`src/rtl/a09_boot_loader_pkg.sv`:
```
// Shared constants for the A09 boot loader: FSM encodings, default sync byte, word packing.
// Optional checksum support in the top is controlled by A09_BOOT_CHECKSUM_EN.
package a09_boot_loader_pkg;

  typedef enum logic [2:0] {
    S_IDLE  = 3'd0,
    S_LEN   = 3'd1,
    S_DATA  = 3'd2,
    S_WRITE = 3'd3,
    S_CSUM  = 3'd4,
    S_DONE  = 3'd5,
    S_ERROR = 3'd6
  } state_t;

  localparam logic [7:0] SYNC_BYTE_DEFAULT = 8'hA9;

  function automatic int bytes_per_word(input int data_width);
    return data_width / 8;
  endfunction

endpackage

```
`src/rtl/a09_boot_loader_word_assembler.sv`:
```
// Packs incoming bytes into a DataWidth word, low byte first.
// last_byte flags that the next shift completes a word; word_full marks a completed word.
module a09_boot_loader_word_assembler
  import a09_boot_loader_pkg::*;
#(
  parameter int DataWidth = 16
) (
  input  logic                 Clk,
  input  logic                 Reset,
  input  logic                 clear,
  input  logic                 shift,
  input  logic [7:0]           byte_in,
  output logic [DataWidth-1:0] word,
  output logic                 last_byte,
  output logic                 word_full
);

  localparam int BPW = bytes_per_word(DataWidth);
  localparam int CW  = (BPW > 1) ? $clog2(BPW) : 1;

  logic [CW-1:0]        cnt;
  logic [DataWidth-1:0] word_shifted;

  // New bytes enter at the top so the first byte received ends up in the low lane.
  generate
    if (BPW > 1) begin : g_multi
      assign word_shifted = {byte_in, word[DataWidth-1:8]};
    end else begin : g_single
      assign word_shifted = byte_in;
    end
  endgenerate

  assign last_byte = (cnt == CW'(BPW - 1));

  always_ff @(posedge Clk) begin
    if (Reset || clear) begin
      word      <= '0;
      cnt       <= '0;
      word_full <= 1'b0;
    end else if (shift) begin
      word      <= word_shifted;
      word_full <= last_byte;
      cnt       <= last_byte ? '0 : cnt + 1'b1;
    end
  end

endmodule

```
`src/rtl/a09_boot_loader.sv`:
```
// A09 boot loader: framed byte stream -> program memory words, releases CPU reset on success.
// Define A09_BOOT_CHECKSUM_EN to enable the trailing checksum byte and the Error output.
module a09_boot_loader
  import a09_boot_loader_pkg::*;
#(
  parameter int                   DataWidth = 16,
  parameter int                   AddrWidth = 8,
  parameter logic [AddrWidth-1:0] BaseAddr  = '0,
  parameter logic [7:0]           SyncByte  = SYNC_BYTE_DEFAULT
) (
  input  logic                 Clk,
  input  logic                 Reset,
  input  logic [7:0]           RX_Data,
  input  logic                 RX_Valid,
  output logic                 RX_Ready,
  output logic [AddrWidth-1:0] Mem_Addr,
  output logic [DataWidth-1:0] Mem_Data,
  output logic                 Mem_WE,
  output logic                 CPU_Reset,
  output logic                 Done,
  output logic                 Error,
  output logic [2:0]           dbg_state
);

  // Byte handshake: a byte transfers on a rising Clk edge where RX_Valid and
  // RX_Ready are both high; the sender holds RX_Data until then.

`ifdef A09_BOOT_CHECKSUM_EN
  localparam state_t END_STATE = S_CSUM;
`else
  localparam state_t END_STATE = S_DONE;
`endif

  state_t               state, state_next;
  logic                 accept;
  logic [7:0]           n_words;
  logic [7:0]           index;
  logic [7:0]           index_inc;
  logic [AddrWidth-1:0] mem_addr;
  logic [DataWidth-1:0] asm_word;
  logic                 asm_last;
  logic                 asm_full;
`ifdef A09_BOOT_CHECKSUM_EN
  logic [7:0]           sum;
`endif

  assign accept    = RX_Valid && RX_Ready;
  assign index_inc = index + 8'd1;

  a09_boot_loader_word_assembler #(
    .DataWidth(DataWidth)
  ) u_word_assembler (
    .Clk      (Clk),
    .Reset    (Reset),
    .clear    (state == S_LEN),
    .shift    ((state == S_DATA) && accept),
    .byte_in  (RX_Data),
    .word     (asm_word),
    .last_byte(asm_last),
    .word_full(asm_full)
  );

  always_comb begin
    RX_Ready = 1'b0;
    case (state)
      S_IDLE, S_LEN, S_DATA, S_CSUM, S_ERROR: RX_Ready = 1'b1;
      default:                                RX_Ready = 1'b0;
    endcase
  end

  always_comb begin
    state_next = state;
    case (state)
      S_IDLE:  if (accept && (RX_Data == SyncByte)) state_next = S_LEN;
      S_LEN:   if (accept) state_next = (RX_Data == 8'd0) ? END_STATE : S_DATA;
      S_DATA:  if (accept && asm_last) state_next = S_WRITE;
      S_WRITE: state_next = (index_inc == n_words) ? END_STATE : S_DATA;
`ifdef A09_BOOT_CHECKSUM_EN
      S_CSUM:  if (accept) state_next = (RX_Data == sum) ? S_DONE : S_ERROR;
`endif
      S_DONE:  state_next = S_DONE;
      S_ERROR: if (accept && (RX_Data == SyncByte)) state_next = S_LEN;
      default: state_next = S_IDLE;
    endcase
  end

  always_ff @(posedge Clk) begin
    if (Reset) begin
      state    <= S_IDLE;
      n_words  <= '0;
      index    <= '0;
      mem_addr <= '0;
`ifdef A09_BOOT_CHECKSUM_EN
      sum      <= '0;
`endif
    end else begin
      state <= state_next;
      if ((state == S_LEN) && accept) begin
        n_words <= RX_Data;
        index   <= '0;
`ifdef A09_BOOT_CHECKSUM_EN
        sum     <= '0;
`endif
      end
      if ((state == S_DATA) && accept) begin
`ifdef A09_BOOT_CHECKSUM_EN
        sum <= sum + RX_Data;
`endif
        // Address is captured as the word completes so it is stable for the WRITE cycle.
        if (asm_last) mem_addr <= BaseAddr + AddrWidth'(index);
      end
      if (state == S_WRITE) index <= index_inc;
    end
  end

  assign Mem_WE    = (state == S_WRITE) && asm_full;
  assign Mem_Addr  = mem_addr;
  assign Mem_Data  = asm_word;
  assign CPU_Reset = (state != S_DONE);
  assign Done      = (state == S_DONE);
`ifdef A09_BOOT_CHECKSUM_EN
  assign Error     = (state == S_ERROR);
`else
  assign Error     = 1'b0;
`endif
  assign dbg_state = state;

endmodule

```
`config.mk`:
```
export PLATFORM = ihp-sg13g2
export DESIGN_NAME = a09_boot_loader
export DESIGN_NICKNAME = d
export VERILOG_FILES = /design/src/rtl/a09_boot_loader_pkg.sv /design/src/rtl/a09_boot_loader_word_assembler.sv /design/src/rtl/a09_boot_loader.sv
export SDC_FILE = /design/constraint.sdc
export NUM_CORES = 1
export LEC_CHECK = 0
export BUFFER_PORTS_ARGS = -buffer_cell sg13g2_buf_2
export CAP_MARGIN = 5
export CORE_ASPECT_RATIO = 0.75
export CORE_MARGIN = 24
export CORE_UTILIZATION = 55
export CTS_CLUSTER_DIAMETER = 100
export DETAILED_ROUTE_END_ITERATION = 16
export GPL_TIMING_DRIVEN = 0
export MAX_ROUTING_LAYER = Metal4
export PLACE_DENSITY = 0.8
export RECOVER_POWER = 100
export SETUP_SLACK_MARGIN = 0.02
export SYNTH_ARGS = -nofsm -noshare
export SYNTH_HDL_FRONTEND = slang
export SYNTH_SLANG_ARGS = --single-unit
```
`constraint.sdc`:
```
create_clock -name Clk -period 1.65 [get_ports Clk]
set_input_delay 0 -clock Clk [delete_from_list [all_inputs] [get_ports Clk]]
set_output_delay 0 -clock Clk [all_outputs]
set_load 0.01 [all_outputs]
```
==> summary.md, run 1 <==
| Metric | Value |
|---|---|
| Status | completed |
| Clk sinks | 45 |
| Final setup skew | 0.00792 ns |
| First-pass GRT wire length | 14.6 mm |
| Max-fanout violation count | 0 |
| GRT overflow | 0 |
| Seq cells post-synth | 45 |
| Top cells by count, synth | nand2_1, a21oi_1, dfrbpq_1 |
| CTS HTree Levels | 3 |
| Largest net degree at the start of global routing | 9 |
| Post-synth cell types | 34 |
| Max frequency | 658 MHz |
| Layout Cells excl Fill | 405 |
| Share of cells above drive strength 1 | 0.0938 |
| First-pass DRT Iterations | 4 |
| Cell row count | 19 |
| # DRC | 0 |
| Mapped Avg Cell Area | 15.7 um2 |
| Setup violators final | 0 |
| Clock latency at the later pin of the worst-skew pair | 0.23 ns |
| Routed wire length | 9.35 mm |
| Longest Clk Path Bufs | 2 |
| PortBufs | 40 |
| DR vias/cell | 5.60 |
| Max-slew violations | 0 |
| DR WL/cell | 23.1 um |
| Max-Cap Viols | 0 |
| Worst endpoint required time | 1.76 ns |
| Area after DPL | 0.00512 mm2 |
| CTS buffer count | 9 |
| CP Capture Type | flop |
| Minimum clock period | 1.52 ns |
| Post-synthesis sequential area ratio | 0.510 |
| LEAKAGE | 0.139 uW |
| Inst Count DP | 376 |
| Worst-path clk slew | 0.05 ns |
| CP max-delay cell | dlygate4sd3_1 |
| Top-count cell post-synth | nand2_1 |
| Post-route cell area | 0.00548 mm2 |
| Clock root cell | buf_4 |
| RSZ-0062 raised after global routing | false |
| Hold WC Path Type | primary input to flop |
| Iter 0 DRT Violations | 205 |
| # diodes | 0 |
| Hold_ws | 0.0922 ns |
| Crit-path cells | buf_1 > buf_1 > nand2b_2 > or2_1 > buf_1 > nand2_1 > a21oi_1 > dlygate4sd3_1 |
| Vias in the first global route | 2,319 |
| Nets | 415 |
| CP startpoint kind | flop |
| Main flop type after synthesis | dfrbpq_1 |
| Max FO, Critical Path | 8 |
| DIE AREA | 0.0188 mm2 |
| Most used cell, CP | buf_1 |
| Synth area leaders | dfrbpq_1, nand2_1, a21oi_1 |
| Crit Path Class | flop to flop |
| Worst Max-Slew Pin Slew | 0.347 ns |
| Synthesis Warnings | 1 |
| R2R setup slack | 0.13 ns |
| Syn Inst Count | 276 |
| Routability-driven placement congestion ratio | 0.587 |
| Core ar. | 0.00734 mm2 |
| Starting Density | 0.589 |
| Leading area contributor after synthesis | dfrbpq_1 |
| Worst vdd ir | 3.93 mV |
| HPWL Detailed | 7.27 mm |
| Final Hold Vio Count | 0 |
| Die H | 125 um |
| Antenna violations before repair | 0 |
| Worst Path Arrival | 1.63 ns |
| Pwr Total | 2530 uW |
| Die Width | 150 um |
| Total GRT Usage | 0.0959 |
| Routed via count | 2,269 |
| Final worst path period share | 0.922 |
| Pwr Density | 462 mW/mm2 |
| I/O pins | 43 |
| Area share of the largest cell type after synthesis | 0.510 |
| Synthesized area | 0.00432 mm2 |
| Final ANT Viol Nets | 0 |
| Slew headroom | 0.862 |
| Tap cell count | 0 |
| Critical Path Max Stage Delay | 0.37 ns |
| Synthesis-to-finish area growth | 26.8% |
| CTS tree | built |
[final timing paths]
check	depth (start not counted)	from	to
min	4	RX_Valid	dbg_state[0]$_SDFFE_PP0P_
max	8	dbg_state[1]$_SDFFE_PP0P_	n_words[2]$_SDFFE_PP0P_
min reg2reg	2	Mem_Addr[3]$_SDFFE_PP0P_	Mem_Addr[3]$_SDFFE_PP0P_
max reg2reg	8	dbg_state[1]$_SDFFE_PP0P_	n_words[2]$_SDFFE_PP0P_
[cell type report]
| type | instances | area [um2] |
|---|---|---|
| clock inverters | 3 | 16.3 |
| tie cells | 46 | 334 |
| fillers | 367 | 1860 |
| inverters | 7 | 39.9 |
| plain buffers | 18 | 187 |
| flip-flops and latches | 45 | 2210 |
| repair buffers | 75 | 709 |
| clock buffers | 9 | 131 |
| multi-input cells | 202 | 1850 |
[critical path: cells and delay by family (launching register included)]
family          cells  cell delay (ns)
simple gates        3             0.35
compound gates      1             0.08
flops               1             0.19
buf+inv             4             0.79
[layer usage]
metal   vias up  GRT usage  wire (um)
Metal1     1179          -          -
Metal5        -          -          0
Metal4        0    0.00168        422
Metal3       66      0.119       4260
Metal2     1024      0.162       4660
[registers in the layout (all words and copies together), names as in the netlist]
name and flops:
n_words 8, dbg_state 3, Mem_Addr 8, u_word_assembler.word 16, index 8, u_word_assembler.last_byte 1
u_word_assembler.word_full 1
[repair_timing]
item | in CTS | in global routing
hold endpoints to repair | 15 | 0
hold buffers | 10 | 0
setup buffers | 4 | 5
pin swaps | 3 | 7
resized for setup | 5 | 10
setup endpoints to repair | 2 | 26
[stage by stage]
step                worst slack, ns  setup TNS (ns)   util
floorplan                     0.389               0      -
global placement              0.168               0  0.681
detailed placement          -0.0531         -0.0531  0.697
CTS                          0.0522               0  0.747
global route                 0.0169               0  0.746
finish                        0.129               0  0.746
[cells by family (layout without fill, tap and decap cells)]
family,count (synthesis),after routing,synth area share
buffers and inverters,27,112,0.0575
xor gates and xnor gates,10,10,0.0336
other,2,46,0.00336
AOI/OAI and AO/OA,65,65,0.144
and+or+nand+nor,126,126,0.247
DFF,45,45,0.510
muxes,1,1,0.00420
[power breakdown]
part	total, uW	switching [uW]	internal (uW)
Clock	445	239	206
Combinational	508	306	202
Sequential	1580	26.5	1550
Total	2530	571	1960
[placed cells by master (no fill, tap or decap), drive strengths merged, types with 3 or more instances in the layout]
| master | Yosys | routed |
|---|---|---|
| o21ai | 9 | 9 |
| nand2b | 5 | 5 |
| a21oi | 48 | 48 |
| nor2 | 16 | 16 |
| nand2 | 63 | 63 |
| nor3 | 3 | 3 |
| tiehi | 1 | 45 |
| dlygate4sd3 | 0 | 10 |
| nor4 | 3 | 3 |
| a221oi | 5 | 5 |
| nor2b | 4 | 4 |
| and2 | 3 | 3 |
| nand3 | 13 | 13 |
| nand3b | 6 | 6 |
| inv | 7 | 10 |
| xnor2 | 8 | 8 |
| dfrbpq | 45 | 45 |
| buf | 20 | 92 |
(Power assumes the default switching activity.)
==> inputs of run 2 (changes only) <==
--- a/config.mk
+++ b/config.mk
@@ -14,7 +14,7 @@
 export DETAILED_ROUTE_END_ITERATION = 16
 export GPL_TIMING_DRIVEN = 0
 export MAX_ROUTING_LAYER = Metal4
-export PLACE_DENSITY = 0.8
+export PLACE_DENSITY = 0.83
 export RECOVER_POWER = 100
 export SETUP_SLACK_MARGIN = 0.02
 export SYNTH_ARGS = -nofsm -noshare
==> run 2 against run 1 <==
  * Combinational power decreased by 4%
  * First-iteration DRC count increased by 0.49%
  * Via count decreased by 1.1%
  * Die area unchanged
  * Utilization decreased by 1.0 points
  * Worst hold slack improved by 0.019 ns
  * Highest routed layer unchanged
==> summary.md, run 2 (synthesis results as in run 1) <==
| Metric | Value |
|---|---|
| Total GRT Usage | 0.0945 (-0.00140) |
| Slew headroom | 0.847 (-0.0142) |
| I/O pins | 43 (unchanged) |
| Hold Path Depth | 4 (unchanged) |
| Routed wire length | 9.11 mm (-2.5%) |
| Minimum clock period | 1.52 ns (-0.00184 ns) |
| Max FO, Critical Path | 8 (unchanged) |
| Max frequency | 658 MHz (+0.12%) |
| Synthesis-to-finish area growth | 25.1% |
| Final setup skew | 0.00731 ns (-0.000610 ns) |
| R2R setup slack | 0.13 ns (about the same) |
| Hold WC Path Type | primary input to flop |
| Die Width | 150 um (unchanged) |
| Share of cells above drive strength 1 | 0.0796 (-0.0142) |
| Vias in the first global route | 2,292 (-1.2%) |
| Cell row count | 19 (unchanged) |
| Crit-path cells | buf_8 > buf_4 > and4_1 > buf_8 > and3_2 > xor2_1 > a221oi_1 > a221oi_1 > a221oi_1 |
| Commonest non-fill, non-tap cell in the layout | nand2_1 |
| Clock root cell | buf_4 |
| CTS buffer count | 9 (unchanged) |
| Most used cell, CP | a221oi_1 |
| Max FFs per register | 16 (unchanged) |
| Worst vdd ir | 4.64 mV (+18%) |
| Most frequent cells in the layout | nand2_1, buf_1, a21oi_1, tiehi, dfrbpq_1 |
| CTS HTree Levels | 3 (unchanged) |
| Worst Max-Slew Pin Slew | 0.383 ns (+0.0356 ns) |
| Routed via count | 2,243 (-1.1%) |
| LEAKAGE | 0.146 uW (+5.1%) |
| Worst endpoint required time | 1.74 ns (-0.02 ns) |
| Crit Path Class | flop to flop |
| Status | completed |
| Starting Density | 0.589 (unchanged) |
| DR WL/cell | 22.7 um (-1.8%) |
| Critical Path Max Stage Delay | 0.23 ns (-0.14 ns) |
| Final worst path period share | 0.921 (-0.00111) |
| Iter 0 DRT Violations | 206 (+0.49%) |
| # DRC | 0 (unchanged) |
| CP top delay family | compound AO/OA/AOI/OAI gates |
| First-pass GRT wire length | 14.4 mm (-1.6%) |
| Worst-path clk slew | 0.04 ns (about the same) |
| Core ar. | 0.00734 mm2 (unchanged) |
| Final Util | 0.736 (-0.0101) |
| Longest Clk Path Bufs | 2 (unchanged) |
| GRT overflow | 0 (unchanged) |
| CP bufs+invs | 3 (-1) |
| Worst Reg-to-Reg Cells | 9 (+1) |
| CP Capture Type | flop |
| Worst Path Arrival | 1.61 ns (-0.02 ns) |
| Clk sinks | 45 (unchanged) |
| PortBufs | 40 (unchanged) |
| Largest reg by FF count | u_word_assembler.word |
| CTS tree | built |
| Nets | 412 (-0.72%) |
| Max-fanout violation count | 0 (unchanged) |
| Die H | 125 um (unchanged) |
| CP startpoint kind | flop |
| DR vias/cell | 5.58 (-0.41%) |
| Max-slew violations | 0 (unchanged) |
| Final ANT Viol Nets | 0 (unchanged) |
| DIE AREA | 0.0188 mm2 (unchanged) |
| Routability-driven placement congestion ratio | 0.576 (-1.9%) |
| Clock latency at the later pin of the worst-skew pair | 0.23 ns (about the same) |
| Antenna violations before repair | 0 (unchanged) |
| RSZ-0062 raised after global routing | false |
| Tap cell count | 0 (unchanged) |
| Pwr Density | 465 mW/mm2 (+0.52%) |
| Final Hold Vio Count | 0 (unchanged) |
| Max-Cap Viols | 0 (unchanged) |
| # diodes | 0 (unchanged) |
| Setup violators final | 0 (unchanged) |
| CP max-delay cell | a221oi_1 |
| First-pass DRT Iterations | 4 (unchanged) |
| Final setup TNS | 0 ns (unchanged) |
| HPWL Detailed | 7.25 mm (-0.24%) |
| Crit path depth | 9 (+1) |
| Largest net degree at the start of global routing | 9 (unchanged) |
[run 2: changes by cell type in the layout (fill, tap and decap cells not counted), sizes merged]
cell / previous run / this run
buf: 92 / 89
[run 2: report_power, final]
group,switching [uW],internal (uW)
clock,238,206
sequential,25.0,1550
combinational,295,195
[run 2: path summary, 6_finish.rpt]
kind | from | endpoint
hold reg to reg | Mem_Addr[2]$_SDFFE_PP0P_ | Mem_Addr[2]$_SDFFE_PP0P_
setup / recovery | index[0]$_SDFFE_PP0P_ | dbg_state[1]$_SDFFE_PP0P_
setup reg to reg | index[0]$_SDFFE_PP0P_ | dbg_state[1]$_SDFFE_PP0P_
hold / removal | RX_Valid | dbg_state[0]$_SDFFE_PP0P_
[run 2: routing by layer]
metal   up-vias  global-route usage  wire length [um]
Metal1     1176                   -                 -
Metal2     1003               0.163              4630
Metal3       64               0.114              4170
Metal4        0            0.000961               310
Metal5        -                   -                 0
[run 2: final cells by class]
cell class | instances | area [um2]
Clock buffer | 9 | 131
Sequential cell | 45 | 2210
Inverter | 7 | 39.9
Buffer | 20 | 201
Clock inverter | 3 | 16.3
Tie cell | 46 | 334
Fill cell | 359 | 1940
Multi-Input combinational cell | 202 | 1850
Timing Repair Buffer | 70 | 631
[run 2: repair_timing]
action                                 CTS  global route
endpoints found under the hold margin   16             0
hold buffers                            10             0
setup endpoints to repair                0            28
gates resized for setup                  0             9
setup buffers                            0             4
[run 2: worst min-delay path, delay by kind of cell]
kind	cells	cell delay (ns)
AOI/OAI and AO/OA	3	0.23
buffers and inverters	1	0.08
[run 2: per-stage QoR]
step	hold WS, ns	std cells	cell area [um2]	total power [uW]	worst slack (ns)
after global routing	0.122	402	5410	2610	0.0182
after detailed placement	0.112	376	5120	2070	0.0531
after floorplan	0.101	320	4640	1920	0.389
final	0.111	402	5410	2510	0.131
after CTS	0.0880	398	5430	2520	0.0307
after global placement	0.130	360	5000	2030	0.175
